File: src/rtl/seven_segment_scan_decoder.sv
// Receive-side decoder for the 8-digit multiplexed seven-segment scan bus: dwell filter, demux, pattern decode, frame assembly.
// Build option SEG_SCAN_ACTIVE_LOW_EN: invert all scan inputs for common-anode boards with active-low selects.
module seven_segment_scan_decoder #(
  parameter int STABLE_CYCLES = 16,
  parameter int FRAME_TIMEOUT = 1000000
) (
  input  logic       clk,
  input  logic       rst_n,
  input  logic       seg_a,
  input  logic       seg_b,
  input  logic       seg_c,
  input  logic       seg_d,
  input  logic       seg_e,
  input  logic       seg_f,
  input  logic       seg_g,
  input  logic       seg_dp,
  input  logic [7:0] digit_selects,
  input  logic       err_clr,
  output logic [1:0] suffix_code,
  output logic [2:0] note_seg1,
  output logic [2:0] note_seg2,
  output logic [2:0] note_seg3,
  output logic [2:0] note_seg4,
  output logic [2:0] note_seg5,
  output logic [2:0] note_seg6,
  output logic [1:0] octave_state,
  output logic       frame_valid,
  output logic       pattern_error,
  output logic       select_error,
  output logic       scan_timeout
);

  localparam int CW = (STABLE_CYCLES > 2) ? $clog2(STABLE_CYCLES) : 1;
  localparam int TW = $clog2(FRAME_TIMEOUT + 1);
  localparam logic [CW-1:0] DWELL_ARM = CW'(STABLE_CYCLES - 2);
  localparam logic [CW-1:0] DWELL_MAX = CW'(STABLE_CYCLES - 1);
  localparam logic [TW-1:0] TO_MAX    = TW'(FRAME_TIMEOUT);

  // Decoders return {unrecognised, code}; segment vector is {g,f,e,d,c,b,a}.
  function automatic logic [2:0] dec_suffix(input logic [6:0] p);
    case (p)
      7'b0000000: dec_suffix = 3'b0_00;
      7'b1110110: dec_suffix = 3'b0_01;
      7'b1111100: dec_suffix = 3'b0_10;
      7'b1100011: dec_suffix = 3'b0_11;
      default:    dec_suffix = 3'b1_00;
    endcase
  endfunction

  function automatic logic [3:0] dec_note(input logic [6:0] p);
    case (p)
      7'b0000000: dec_note = 4'b0_000;
      7'b0000110: dec_note = 4'b0_001;
      7'b1011011: dec_note = 4'b0_010;
      7'b1001111: dec_note = 4'b0_011;
      7'b1100110: dec_note = 4'b0_100;
      7'b1101101: dec_note = 4'b0_101;
      7'b1111101: dec_note = 4'b0_110;
      7'b0000111: dec_note = 4'b0_111;
      default:    dec_note = 4'b1_000;
    endcase
  endfunction

  function automatic logic [2:0] dec_octave(input logic [6:0] p);
    case (p)
      7'b1000000: dec_octave = 3'b0_00;
      7'b0000001: dec_octave = 3'b0_01;
      7'b0001000: dec_octave = 3'b0_10;
      default:    dec_octave = 3'b1_11;
    endcase
  endfunction

  function automatic logic is_onehot(input logic [7:0] s);
    is_onehot = (s != 8'd0) && ((s & (s - 8'd1)) == 8'd0);
  endfunction

  logic [15:0]   raw_s;
  logic [15:0]   sync1_r, sync2_r;
  logic [14:0]   prev_r;
  logic [7:0]    sel_s;
  logic [6:0]    seg_s;
  logic          unused_dp_s;
  logic [CW-1:0] dwell_r, dwell_n_s;
  logic [TW-1:0] to_r, to_n_s;
  logic          same_s, arm_s, cap_s, sel_err_s, pat_err_s, ready_s;
  logic [2:0]    suf_d_s, oct_d_s;
  logic [3:0]    note_d_s;
  logic [7:0]    seen_r, seen_n_s;
  logic [1:0]    suffix_sh_r, oct_sh_r;
  logic [2:0]    note_sh_r [6];

`ifdef SEG_SCAN_ACTIVE_LOW_EN
  assign raw_s = ~{digit_selects, seg_dp, seg_g, seg_f, seg_e, seg_d, seg_c, seg_b, seg_a};
`else
  assign raw_s = {digit_selects, seg_dp, seg_g, seg_f, seg_e, seg_d, seg_c, seg_b, seg_a};
`endif

  assign sel_s       = sync2_r[15:8];
  assign seg_s       = sync2_r[6:0];
  assign unused_dp_s = sync2_r[7];

  assign same_s    = ({sel_s, seg_s} == prev_r);
  assign arm_s     = same_s && (dwell_r == DWELL_ARM);
  assign cap_s     = arm_s && is_onehot(sel_s);
  assign sel_err_s = arm_s && (sel_s != 8'd0) && !is_onehot(sel_s);
  assign ready_s   = (seen_r == 8'hFF);
  assign suf_d_s   = dec_suffix(seg_s);
  assign note_d_s  = dec_note(seg_s);
  assign oct_d_s   = dec_octave(seg_s);

  // Next-state for dwell and timeout counters, seen mask and pattern-error event.
  always_comb begin
    dwell_n_s = dwell_r;
    to_n_s    = to_r;
    seen_n_s  = seen_r;
    pat_err_s = 1'b0;
    if (!same_s) dwell_n_s = '0;
    else if (dwell_r == DWELL_MAX) dwell_n_s = DWELL_MAX;
    else dwell_n_s = dwell_r + CW'(1);

    if (cap_s) to_n_s = '0;
    else if (to_r == TO_MAX) to_n_s = TO_MAX;
    else to_n_s = to_r + TW'(1);

    // A frame being published this cycle releases its seen bits first.
    if (ready_s) seen_n_s = 8'h00;
    else seen_n_s = seen_r;
    if (cap_s) seen_n_s = seen_n_s | sel_s;
    else if (to_n_s == TO_MAX) seen_n_s = 8'h00;
    else seen_n_s = seen_n_s;

    if (!cap_s) pat_err_s = 1'b0;
    else if (sel_s[0]) pat_err_s = suf_d_s[2];
    else if (sel_s[7]) pat_err_s = oct_d_s[2];
    else pat_err_s = note_d_s[3];
  end

  // Two-flop synchronizer, dwell history and counters.
  always_ff @(posedge clk or negedge rst_n) begin
    if (!rst_n) begin
      sync1_r <= 16'd0;
      sync2_r <= 16'd0;
      prev_r  <= 15'd0;
      dwell_r <= '0;
      to_r    <= '0;
      seen_r  <= 8'd0;
    end else begin
      sync1_r <= raw_s;
      sync2_r <= sync1_r;
      prev_r  <= {sel_s, seg_s};
      dwell_r <= dwell_n_s;
      to_r    <= to_n_s;
      seen_r  <= seen_n_s;
    end
  end

  // Shadow slot storage written on each capture.
  always_ff @(posedge clk or negedge rst_n) begin
    if (!rst_n) begin
      suffix_sh_r <= 2'b00;
      oct_sh_r    <= 2'b00;
      for (int k = 0; k < 6; k++) note_sh_r[k] <= 3'd0;
    end else if (cap_s) begin
      if (sel_s[0]) suffix_sh_r <= suf_d_s[1:0];
      if (sel_s[7]) oct_sh_r <= oct_d_s[1:0];
      for (int k = 1; k <= 6; k++) begin
        if (sel_s[k]) note_sh_r[k-1] <= note_d_s[2:0];
      end
    end
  end

  // Published frame, valid pulse, sticky error flags and timeout flag.
  always_ff @(posedge clk or negedge rst_n) begin
    if (!rst_n) begin
      suffix_code   <= 2'b00;
      note_seg1     <= 3'd0;
      note_seg2     <= 3'd0;
      note_seg3     <= 3'd0;
      note_seg4     <= 3'd0;
      note_seg5     <= 3'd0;
      note_seg6     <= 3'd0;
      octave_state  <= 2'b00;
      frame_valid   <= 1'b0;
      pattern_error <= 1'b0;
      select_error  <= 1'b0;
      scan_timeout  <= 1'b0;
    end else begin
      frame_valid   <= ready_s;
      pattern_error <= pat_err_s || (pattern_error && !err_clr);
      select_error  <= sel_err_s || (select_error && !err_clr);
      scan_timeout  <= (to_n_s == TO_MAX);
      if (ready_s) begin
        suffix_code  <= suffix_sh_r;
        note_seg1    <= note_sh_r[0];
        note_seg2    <= note_sh_r[1];
        note_seg3    <= note_sh_r[2];
        note_seg4    <= note_sh_r[3];
        note_seg5    <= note_sh_r[4];
        note_seg6    <= note_sh_r[5];
        octave_state <= oct_sh_r;
      end
    end
  end

endmodule

File: config.mk
export PLATFORM = ihp-sg13g2
export DESIGN_NAME = seven_segment_scan_decoder
export DESIGN_NICKNAME = d
export VERILOG_FILES = /design/src/rtl/seven_segment_scan_decoder.sv
export SDC_FILE = /design/constraint.sdc
export NUM_CORES = 1
export LEC_CHECK = 0
export ABC_AREA = 1
export BUFFER_PORTS_ARGS = -buffer_cell sg13g2_buf_2
export CAP_MARGIN = 20
export CORE_MARGIN = 20
export CORE_UTILIZATION = 59
export CTS_BUF_LIST = sg13g2_buf_4 sg13g2_buf_8
export DETAILED_ROUTE_END_ITERATION = 6
export GPL_ROUTABILITY_DRIVEN = 0
export HOLD_SLACK_MARGIN = 0.08
export PLACE_DENSITY = 0.83
export RECOVER_POWER = 25
export SYNTH_ARGS = -nofsm -noshare
export SYNTH_HDL_FRONTEND = slang
export SYNTH_SLANG_ARGS = --single-unit
export TNS_END_PERCENT = 1
File: constraint.sdc
create_clock -name clk -period 2.4 [get_ports clk]
set_input_delay 0.72 -clock clk [delete_from_list [all_inputs] [get_ports clk]]
set_output_delay 0.72 -clock clk [all_outputs]
set_load 0.05 [all_outputs]
Word-level counts from Yosys, hierarchy flattened --
Index checks and enable logic that the tools add are counted. W data, S select, Z words.
Operators by class: add/sub/neg operators 3, equal/unequal tests 19, multiplexer cells 13, bitwise logic cells 2, reduce and logical (&&, ||, !) cells 22
Operators with widths (count):
- $eq A7 B7 Y1 const B | 9
- $eq A20 B20 Y1 const B | 2
- $mux W20 | 2
- $pmux W4 S8 | 1
- $mux W8 | 3
- $add A20 B1 Y20 const B | 1
- $reduce_and A2 Y1 | 8
- $eq A15 B15 Y1 | 1
- $eq A7 B3 Y1 const B | 2
- $pmux W3 S4 | 1
- $pmux W3 S3 | 1
- $and A8 B8 Y8 | 1
- $eq A4 B4 Y1 const B | 2
- $eq A8 B8 Y1 const B | 1
- $logic_not A8 Y1 | 1
- $mux W4 | 2
- $or A8 B8 Y8 | 1
- $reduce_bool A8 Y1 | 1
- $sub A8 B1 Y8 const B | 1
- $eq A7 B1 Y1 const B | 1
- $eq A7 B4 Y1 const B | 1
- $logic_and A1 B1 Y1 | 7
- $logic_not A7 Y1 | 1
- $add A4 B1 Y4 const B | 1
- 3 further kinds | 7
Storage, ports and cells: bits in registers 127, bits of input ports 19, output and inout port bits 26, logic and storage cells 85

Longest topological paths before layout --
Gate-level depths: netlist (run 1).
word-level depth 9, depth in mapped cells 16, depth with buffers taken out 16

Least setup slack after synthesis (run 1) --
OpenSTA, ideal clock, no wires.
path type register to register, start point reg to_r[1], end point reg seen_r[0], setup time 0.122 ns, arrival 1.682 ns, slack 0.596 ns, stages on the path, launching flop included 14, path buffers 0, period minus slack after synthesis 1.804 ns, cell sequence dfrbpq_1 -> nand2_2 -> nor3_2 -> nand4_1 -> nor3_2 -> nand3_1 -> nor3_2 -> nand3_1 -> nor3_2 -> nand2_2 -> nand2b_2 -> nand3_1 -> nor2_2 -> nor2b_1
Between the ends: cells in the longest elaborated chain, start to end 6
Ends and longest elaborated chain:
- from (decl) | RTL line 84 | logic [TW-1:0] to_r, to_n_s;
- from (signal assigned) | RTL line 152 | to_r <= to_n_s;
- $add A20 B1 Y20 or $eq A20 B20 Y1 (tied branches) | RTL line 123, 122
- $mux W20 (*) | RTL line 122 | else if (to_r == TO_MAX) to_n_s = TO_MAX;
- $mux W20 (*) | RTL line 121 | if (cap_s) to_n_s = '0;
- $eq A20 B20 Y1 (*) | RTL line 129 | else if (to_n_s == TO_MAX) seen_n_s = 8'h00;
- $mux W8 (*) | RTL line 129
- $mux W8 (*) | RTL line 128 | if (cap_s) seen_n_s = seen_n_s | sel_s;
- named net seen_n_s[0] | RTL line 88 | logic [7:0] seen_r, seen_n_s;
- to (signal assigned) | RTL line 153 | seen_r <= seen_n_s;
- to (decl) | RTL line 88
The timed path passes the listed nets; every way through them passes the cells marked *. A chain may end at the register's enable or synchronous reset.

Final worst setup path (run 1) --
start point reg to_r[1], end point reg seen_r[6]
Same word-level chain as after synthesis.

==> flow_metrics.py, run 1 <==
metrics = {
    "outcome": {
        "status": "finished, violations left",
        "violations": "max-fanout violations",
    },
    "routing": {
        "wl_um": 14810,
        "vias_per_cell": 6.061,
        "top_layer": "Metal4",
        "drc": 0,
        "ant_nets": 0,
        "dr.pass1.iters": 4,
        "via_count": 3782,
        "dr_wl_metal4_um": 604,
        "wl_metal3_um": 5914,
        "wl_metal2_um": 8294,
        "drt_iter0_drc": 180,
        "drt-wirelength-per-cell_um": 23.74,
    },
    "sta": {
        "hold_viol_final": 0,
        "worst_pin_slew_ns": 0.3682,
        "period_minus_slack_ns": 2.223,
        "slew_violations": 0,
        "slew_headroom": 0.8532,
        "fmax_mhz": 449.8,
        "finalSetupViolCount": 0,
        "fin_crit_sh": 0.9263,
        "finalClockSkew_ns": 0.01107,
        "drv_fanout": 1,
    },
    "synthesis": {
        "yosys_warnings": 1,
        "synth_area_leaders": "dfrbpq_1 (66%), nand2_1 (6.0%), o21ai_1 (4.9%)",
        "syn_area_per_cell_um2": 18.76,
        "synthCells": 497,
        "synth-main-ff-cell": "dfrbpq_1",
        "yosysUniqueCellTypes": 27,
        "synth_top_area_cell": "dfrbpq_1",
        "syn_area_um2": 9322,
        "ys_seq_area_frac": 0.6569,
        "yosysMostFrequentCell": "dfrbpq_1",
        "synthTopCellsByCount": "dfrbpq_1 (125), nand2_1 (77), inv_1 (66), o21ai_1 (50), nor2_1 (39)",
        "syn-num-nets": 516,
        "synth_top_area_share": 0.6569,
        "synth-seq-cells": 125,
    },
    "floorplan": {
        "fp.dieW_um": 165.7,
        "start_util": 0.6152,
        "chipHeight_um": 165.7,
        "die_area_um2": 27460,
        "num_io_pins": 45,
        "rows": 32,
        "core_region_area_um2": 15150,
        "tap_cells": 0,
    },
    "finish": {
        "syn2layout_area_growth_pct": 15.86,
        "fill_cells": 646,
        "fin_nets": 642,
        "antennaDiodeCount": 0,
        "drive_gt1_frac": 0.1619,
        "final_util": 0.7128,
    },
    "min_path": {
        "hold_path_class": "flip-flop to flip-flop",
        "hold_path_depth": 0,
    },
    "worst_setup_path": {
        "reg2reg_setup_slack_ns": 0.18,
        "crit_start": "to_r[1]",
        "cp-end-kind": "flip-flop",
        "cp-start-kind": "flip-flop",
        "cp_data_required_time_ns": 2.71,
        "reg2reg_depth": 15,
        "r2r_end": "seen_r[6]",
        "arrival_ns": 2.53,
        "critical_path_peak_fanout": 5,
        "cp-endpoint": "seen_r[6]",
        "regToRegStartpoint": "to_r[1]",
        "critical_path_class": "flip-flop to flip-flop",
    },
    "grt": {
        "first_global_vias": 3830,
        "antenna_found_initial": 0,
        "grt_max_degree": 17,
        "grt_pass1_wl_um": 24300,
        "track_usage": 0.07519,
        "overflow": 0,
    },
    "clock_tree": {
        "path_clk_slew_ns": 0.04,
        "cts_tree": "done",
        "clock_latency_ns": 0.43,
        "cts-root-buf": "buf_4",
        "htreeDepth": 5,
        "cts-hold-fix-buffers": 0,
        "clk_path_buf_depth": 3,
        "clkSinkCount": 125,
        "cts-buffers-inserted": 49,
    },
    "placement": {
        "dp_hpwl_um": 10640,
        "port_buffers": 43,
    },
    "power": {
        "irDropWorstVdd_mv": 8.095,
        "p_total_uw": 4493,
        "powerDensity_nw_per_um2": 415.9,
        "power.static_leakage_uw": 0.3425,
    },
    "flow_run": {
        "cap_violations": 0,
    },
}
==> how the worst min path moves through the flow <==
stage	start	endpoint	slack, ns
6_report	sync1_r[10]	sync2_r[10]	0.19
5_1_grt	sync1_r[11]	sync2_r[11]	0.18
4_1_cts	sync1_r[13]	sync2_r[13]	0.19
3_5_place_dp	sync1_r[13]	sync2_r[13]	0.18
3_3_place_gp	sync1_r[0]	sync2_r[0]	0.18
2_1_floorplan	sync1_r[0]	sync2_r[0]	0.18
==> metrics by stage <==
| step | area, um2 | worst slack [ns] | std cells | setup TNS (ns) | hold slack (ns) |
|---|---|---|---|---|---|
| floorplan | 9322 | 0.5956 | 497 | 0 | 0.1836 |
| global placement | 9885 | 0.3108 | 566 | 0 | 0.1840 |
| detailed placement | 9885 | 0.1416 | 566 | 0 | 0.1842 |
| CTS | 10760 | 0.1532 | 618 | 0 | 0.1898 |
| global route | 10800 | -0.07450 | 624 | -0.3260 | 0.1786 |
| finish | 10800 | 0.1768 | 624 | 0 | 0.1876 |
==> cell families after synthesis <==
group / after synthesis / share of synthesized area
AOI/OAI and AO/OA: 75 / 0.07765
xor gates and xnor gates: 27 / 0.04204
buffers and inverters: 74 / 0.04652
DFF: 125 / 0.6569
and+or+nand+nor: 196 / 0.1769
==> state kept, by name (all words and copies together), names as in the netlist, 2 cells and up <==
| signal | flops |
|---|---|
| dwell_r | 4 |
| note_seg1 | 3 |
| note_seg2 | 3 |
| note_seg3 | 3 |
| note_seg4 | 3 |
| note_seg5 | 3 |
| note_seg6 | 3 |
| note_sh_r | 18 |
| oct_sh_r | 2 |
| octave_state | 2 |
| prev_r | 15 |
| seen_r | 8 |
| suffix_code | 2 |
| suffix_sh_r | 2 |
| sync1_r | 15 |
| sync2_r | 15 |
| to_r | 20 |
==> cells in the final DEF (no fill, tap or decap), drive strengths merged <==
cell,count
nand2b,6
and3,1
nor4,4
nor3,18
o21ai,50
and4,2
a21o,10
nor2,40
and2,2
nand3,16
inv,70
xnor2,22
dfrbpq,125
xor2,5
nand4,11
a221oi,1
nand2,79
nor2b,17
a21oi,13
a22oi,1
buf,131
==> worst max-delay path, stage by stage (launching register included) <==
cell and delay (ns):
dfrbpq_1 0.22, nand2_2 0.09, nor3_2 0.14, nand4_1 0.14, buf_2 0.12, nor3_2 0.14
nand4_1 0.22, nor3_1 0.22, nand4_1 0.20, nand2b_1 0.08, nand2_1 0.09, nor2_1 0.07
nand2_1 0.07, nor2_2 0.11, buf_1 0.14, nor2b_1 0.05
==> layout make-up <==
cell class	instances	area, um2	area share
inverter	67	368.3	0.03410
sequential	125	6124	0.5669
multi-input combinational	298	2765	0.2560
timing repair buffer	82	671.3	0.06215
clock buffer	49	856.4	0.07929
clock inverter	3	16.33	0.001512
==> report_power, final <==
group,switching [uW],internal (uW)
Sequential,14.9,2820
Clock,589,992
Combinational,49.9,27.7
Total,654,3840
==> routing by layer <==
| layer | vias up | GRT usage |
|---|---|---|
| Metal5 | - | 0 |
| Metal1 | 1966 | - |
| Metal3 | 128 | 0.1107 |
| Metal4 | 0 | 0.003573 |
| Metal2 | 1688 | 0.1971 |
==> repair_timing <==
item	4_1_cts	5_1_grt
resized for setup	0	1
setup buffers	0	6
setup endpoints to repair	0	9
endpoints found under the hold margin	0	0
No activity file was read; power rests on OpenSTA's default activity.
==> run 2: changes to the inputs <==
--- a/config.mk
+++ b/config.mk
@@ -16,6 +16,7 @@
 export HOLD_SLACK_MARGIN = 0.08
 export PLACE_DENSITY = 0.83
 export RECOVER_POWER = 25
+export REMOVE_ABC_BUFFERS = 1
 export SYNTH_ARGS = -nofsm -noshare
 export SYNTH_HDL_FRONTEND = slang
 export SYNTH_SLANG_ARGS = --single-unit
==> constraint.sdc (replaced) <==
create_clock -name clk -period 2.4 [get_ports clk]
set_input_delay 0.24 -clock clk [delete_from_list [all_inputs] [get_ports clk]]
set_output_delay 0.24 -clock clk [all_outputs]
set_load 0.05 [all_outputs]
==> run 2 against run 1 <==
  * Largest cell class unchanged
  * Global-route usage about the same
  * First-iteration DRC count up 28%
  * The flow still finishes with violations (max-fanout violations)
  * Sequential share of layout area down 1.3 points
  * Highest routed layer unchanged
  * Wire length up 2.0%
  * Critical path depth unchanged
  * Maximum frequency down 0.16%
  * Worst hold slack better by 0.0049 ns
  * Register-to-register slack about the same
==> flow_metrics.py, run 2 (synthesis results as in run 1) <==
metrics = {
    "worst_setup_path": {
        "path_cells": "nand2_2 > nor3_2 > nand4_1 > buf_2 > nor3_2 > nand3_1 > nor3_2 > nand3_1 > buf_1 > xnor2_1 > nor3_1 > nand2_1 > nor2_2 > buf_1 > nor2b_1",
        "critical_path_peak_fanout": 8,
        "cp-end-kind": "flip-flop",
        "arrival_ns": 2.53,
        "reg2reg_setup_slack_ns": 0.17,
        "cpMostUsedCell": "nor3_2",
        "cp_data_required_time_ns": 2.70,
        "crit_start": "to_r[0]",
        "cp-endpoint": "seen_r[5]",
        "r2r_end": "seen_r[5]",
        "regToRegStartpoint": "to_r[0]",
        "worst_path_largest_cell_delay_ns": 0.22,
        "reg2reg_depth": 15,
        "cp-start-kind": "flip-flop",
        "slowest_stage": "dfrbpq_1",
        "critical_path_class": "flip-flop to flip-flop",
    },
    "grt": {
        "grt_max_degree": 17,
        "track_usage": 0.07526,
        "grt_pass1_wl_um": 24470,
        "overflow": 0,
        "antenna_found_initial": 0,
        "first_global_vias": 3817,
    },
    "power": {
        "power.static_leakage_uw": 0.3330,
        "irDropWorstVdd_mv": 9.121,
        "powerDensity_nw_per_um2": 408.3,
    },
    "finish": {
        "drive_gt1_frac": 0.1586,
        "final_common_cell": "dfrbpq_1",
        "reg_top3": "to_r: 20 flops, note_sh_r: 18 flops",
        "largest_reg_flops": 20,
        "antennaDiodeCount": 0,
        "final_area_um2": 11050,
        "top_register": "to_r",
        "fin_nets": 655,
        "instances_no_fill": 637,
        "layout_common_cells": "dfrbpq_1 (125), nand2_1 (77), inv_1 (69)",
        "fill_cells": 625,
        "syn2layout_area_growth_pct": 18.53,
    },
    "clock_tree": {
        "cts_tree": "done",
        "path_clk_slew_ns": 0.04,
        "htreeDepth": 5,
        "cts-root-buf": "buf_4",
        "clk_path_buf_depth": 3,
        "clock_latency_ns": 0.42,
        "cts-resized-gates": 0,
        "clkSinkCount": 125,
        "cts-buffers-inserted": 49,
    },
    "sta": {
        "hold_viol_final": 0,
        "worst_pin_slew_ns": 0.3801,
        "slew_violations": 0,
        "drv_fanout": 1,
        "fmax_mhz": 449.1,
        "fin_crit_sh": 0.9279,
        "finalClockSkew_ns": 0.009954,
        "period_minus_slack_ns": 2.227,
        "slew_headroom": 0.8484,
        "finalSetupTns_ns": 0,
        "whs_ns": 0.1925,
        "finalSetupViolCount": 0,
        "worst_slack_ns": 0.1731,
    },
    "floorplan": {
        "rows": 32,
        "start_util": 0.6152,
        "tap_cells": 0,
        "fp.dieW_um": 165.7,
        "core_region_area_um2": 15150,
        "chipHeight_um": 165.7,
        "num_io_pins": 45,
        "die_area_um2": 27460,
    },
    "routing": {
        "ant_nets": 0,
        "via_count": 3813,
        "dr.pass1.iters": 4,
        "dr_wl_metal4_um": 588,
        "vias_per_cell": 5.986,
        "wl_metal3_um": 5919,
        "wl_metal2_um": 8594,
        "drc": 0,
        "drt_iter0_drc": 231,
        "drt-wirelength-per-cell_um": 23.71,
        "wl_um": 15100,
    },
    "outcome": {
        "violations": "max-fanout violations",
        "status": "finished, violations left",
    },
    "placement": {
        "dp_slack_ns": 0.1734,
        "port_buffers": 43,
        "dp.cells": 564,
        "dp_hpwl_um": 10560,
        "dpl-instance-area_um2": 9874,
    },
    "flow_run": {
        "cap_violations": 0,
    },
    "min_path": {
        "hold_path_class": "flip-flop to flip-flop",
    },
}
==> run 2: cell count changes in the layout (fill, tap and decap cells not counted), sizes merged <==
cell,before,now
buf,131,127
dlygate4sd3,0,17
==> run 2: what timing repair did <==
| item | in CTS | in global routing |
|---|---|---|
| setup endpoints to repair | 0 | 8 |
| setup buffers | 0 | 4 |
| hold buffers | 17 | 0 |
| hold endpoints to repair | 21 | 0 |
==> run 2: stage by stage <==
| stage | utilization | power [uW] |
|---|---|---|
| 5_1_grt | 0.7292 | 4643 |
| 3_3_place_gp | 0.6516 | 2935 |
| 3_5_place_dp | 0.6516 | 2941 |
| 4_1_cts | 0.7275 | 4532 |
| 6_report | 0.7292 | 4511 |
| 2_1_floorplan | - | 2888 |
==> run 2: layout make-up <==
type	instances	area, um2	area share
clock inverter	3	16.33	0.001478
clock buffer	49	856.4	0.07750
inverter	67	366.5	0.03317
timing repair buffer	95	921.7	0.08342
sequential	125	6124	0.5542
multi-input combinational	298	2765	0.2502
==> run 2: per-layer routing <==
metal,up-vias,GRT usage,part of all wire
Metal4,0,0.0008120,0.039
Metal1,1987,-,-
Metal3,115,0.1060,0.39
Metal5,-,0,0
Metal2,1711,0.2064,0.57
==> run 2: power by group <==
group	internal (uW)	total [uW]	switching, uW
combinational	41.9	94.3	52.4
clock	991	1580	590
sequential	2820	2840	16.9
total	3850	4510	659
==> run 2: worst min-delay path by stage <==
stage / startpoint / endpoint / cells after the start
3_5_place_dp: sync1_r[10] / sync2_r[10] / 0
4_1_cts: sync1_r[5] / sync2_r[5] / 0
6_report: sync1_r[14] / sync2_r[14] / 0
5_1_grt: sync1_r[11] / sync2_r[11] / 0
2_1_floorplan: sync1_r[0] / sync2_r[0] / 0
3_3_place_gp: sync1_r[15] / sync2_r[15] / 0
==> run 2: critical path: cells and delay by family (launching register included) <==
kind	cells	cell delay, ns
buffers and inverters	3	0.40
and+or+nand+nor	11	1.38
DFF	1	0.22
xor gates and xnor gates	1	0.11
==> run 3: changes to the inputs <==
--- a/config.mk
+++ b/config.mk
@@ -8,6 +8,7 @@
 export ABC_AREA = 1
 export BUFFER_PORTS_ARGS = -buffer_cell sg13g2_buf_2
 export CAP_MARGIN = 20
+export CORE_ASPECT_RATIO = 0.6
 export CORE_MARGIN = 20
 export CORE_UTILIZATION = 59
 export CTS_BUF_LIST = sg13g2_buf_4 sg13g2_buf_8
==> run 3 against run 2 <==
  * Largest cell class unchanged
  * Total power is 13% higher
  * Critical path depth is 1 lower
  * Highest routed layer unchanged
  * Core utilization is 0.96 points higher
  * First-iteration DRC count is 19% lower
  * Final area is 2.2% higher
  * Worst hold slack worse by 0.031 ns
  * Cell count is 0.78% lower
  * The run still ends with max-fanout violations unresolved
==> flow_metrics.py, run 3 (synthesis results as in run 1) <==
metrics = {
    "clock_tree": {
        "path_clk_slew_ns": 0.02,
        "cts-resized-gates": 0,
        "clkSinkCount": 125,
        "cts-buffers-inserted": 49,
        "cts-root-buf": "buf_8",
        "clock_latency_ns": 0.30,
        "cts_tree": "done",
        "clk_path_buf_depth": 3,
        "htreeDepth": 5,
    },
    "sta": {
        "hold_viol_final": 0,
        "period_minus_slack_ns": 2.243,
        "worst_pin_slew_ns": 0.3294,
        "finalSetupViolCount": 0,
        "fin_crit_sh": 0.9347,
        "slew_headroom": 0.8686,
        "whs_ns": 0.1618,
        "drv_fanout": 1,
        "finalClockSkew_ns": 0.01043,
        "slew_violations": 0,
        "fmax_mhz": 445.8,
    },
    "worst_setup_path": {
        "worst_path_largest_cell_delay_ns": 0.22,
        "cpMostUsedCell": "nor3_2",
        "critical_path_class": "flip-flop to flip-flop",
        "cp-endpoint": "seen_r[3]",
        "critical_path_peak_fanout": 5,
        "path_cells": "nand2_2 > nor3_2 > nand4_1 > nor3_2 > nand3_1 > nor3_2 > nand3_1 > buf_1 > xnor2_1 > nor3_1 > nand2_1 > nor2_2 > buf_1 > nor2b_1",
        "arrival_ns": 2.42,
        "cp-start-kind": "flip-flop",
        "regToRegStartpoint": "to_r[1]",
        "reg2reg_setup_slack_ns": 0.16,
        "cp_data_required_time_ns": 2.58,
        "reg2reg_depth": 14,
        "cp-end-kind": "flip-flop",
        "crit_start": "to_r[1]",
        "slowest_stage": "nand4_1",
        "r2r_end": "seen_r[3]",
    },
    "power": {
        "irDropWorstVdd_mv": 7.062,
        "powerDensity_nw_per_um2": 452.7,
        "p_total_uw": 5112,
        "power.static_leakage_uw": 0.3373,
    },
    "outcome": {
        "violations": "max-fanout violations",
        "status": "finished, violations left",
    },
    "finish": {
        "layout_common_cells": "dfrbpq_1 (125), nand2_1 (77), inv_1 (69)",
        "drive_gt1_frac": 0.1582,
        "fin_nets": 650,
        "instances_no_fill": 632,
        "largest_reg_flops": 20,
        "reg_top3": "to_r: 20 flops, note_sh_r: 18 flops",
        "final_util": 0.7388,
        "syn2layout_area_growth_pct": 21.14,
        "antennaDiodeCount": 0,
        "final_common_cell": "dfrbpq_1",
        "top_register": "to_r",
    },
    "grt": {
        "grt_max_degree": 17,
        "grt_pass1_wl_um": 23920,
        "track_usage": 0.07328,
        "overflow": 0,
        "first_global_vias": 3757,
        "antenna_found_initial": 0,
    },
    "routing": {
        "via_count": 3693,
        "dr.pass1.iters": 4,
        "drc": 0,
        "drt-wirelength-per-cell_um": 23.44,
        "wl_um": 14810,
        "ant_nets": 0,
        "vias_per_cell": 5.843,
        "drt_iter0_drc": 188,
    },
    "placement": {
        "dp.cells": 564,
        "dp_hpwl_um": 10530,
        "port_buffers": 43,
    },
    "floorplan": {
        "tap_cells": 0,
        "start_util": 0.6099,
        "core_region_area_um2": 15290,
        "rows": 25,
        "chipHeight_um": 137.4,
        "die_area_um2": 27790,
        "num_io_pins": 45,
        "fp.dieW_um": 202.3,
    },
    "flow_run": {
        "cap_violations": 0,
    },
    "min_path": {
        "hold_path_class": "primary input to flip-flop",
    },
}
-- run 3: per-layer routing --
layer | up-vias | part of all wire | track usage | routed length, um
Metal5 | - | 0 | 0 | 0
Metal4 | 0 | 0.022 | 0.0009533 | 324
Metal3 | 67 | 0.46 | 0.1217 | 6778
Metal2 | 1643 | 0.52 | 0.1767 | 7711
Metal1 | 1983 | - | - | -
-- run 3: worst min path at each step --
stage | endpoint | from | cells after the start | slack [ns]
final | select_error | err_clr | 3 | 0.16
after global routing | select_error | err_clr | 3 | 0.16
after CTS | sync1_r[0] | rst_n | 1 | 0.15
after detailed placement | sync2_r[11] | sync1_r[11] | 0 | 0.18
after global placement | sync2_r[2] | sync1_r[2] | 0 | 0.18
after floorplan | sync2_r[0] | sync1_r[0] | 0 | 0.18
-- run 3: what timing repair did --
action | 4_1_cts | 5_1_grt
setup endpoints to repair | 0 | 5
hold buffers | 15 | 0
setup buffers | 0 | 1
endpoints found under the hold margin | 15 | 0
-- run 3: metrics by stage --
step / cell area [um2] / TNS [ns] / worst slack, ns
floorplan: 9255 / 0 / 0.5571
global placement: 9870 / 0 / 0.3171
detailed placement: 9870 / 0 / 0.2065
CTS: 11290 / 0 / 0.1440
global route: 11290 / -0.007322 / -0.006331
finish: 11290 / 0 / 0.1567
-- run 3: cell type report --
type                            instances  area (um2)
Multi-Input combinational cell        298        2765
Clock buffer                           49        1156
Timing Repair Buffer                   90       865.5
Fill cell                             618        3993
Sequential cell                       125        6124
Inverter                               67       366.5
Clock inverter                          3       16.33
-- run 3: worst max-delay path: cells and delay by family, from the launching register on --
kind / cells / cell delay [ns]
and+or+nand+nor: 11 / 1.53
buffers and inverters: 2 / 0.27
DFF: 1 / 0.20
xor gates and xnor gates: 1 / 0.11
-- run 3: report_power, final --
group | switching [uW] | total [uW] | internal, uW
registers | 17.4 | 2840 | 2830
clock network | 683 | 2180 | 1490
logic | 51.5 | 91.7 | 40.1
total | 752 | 5110 | 4360
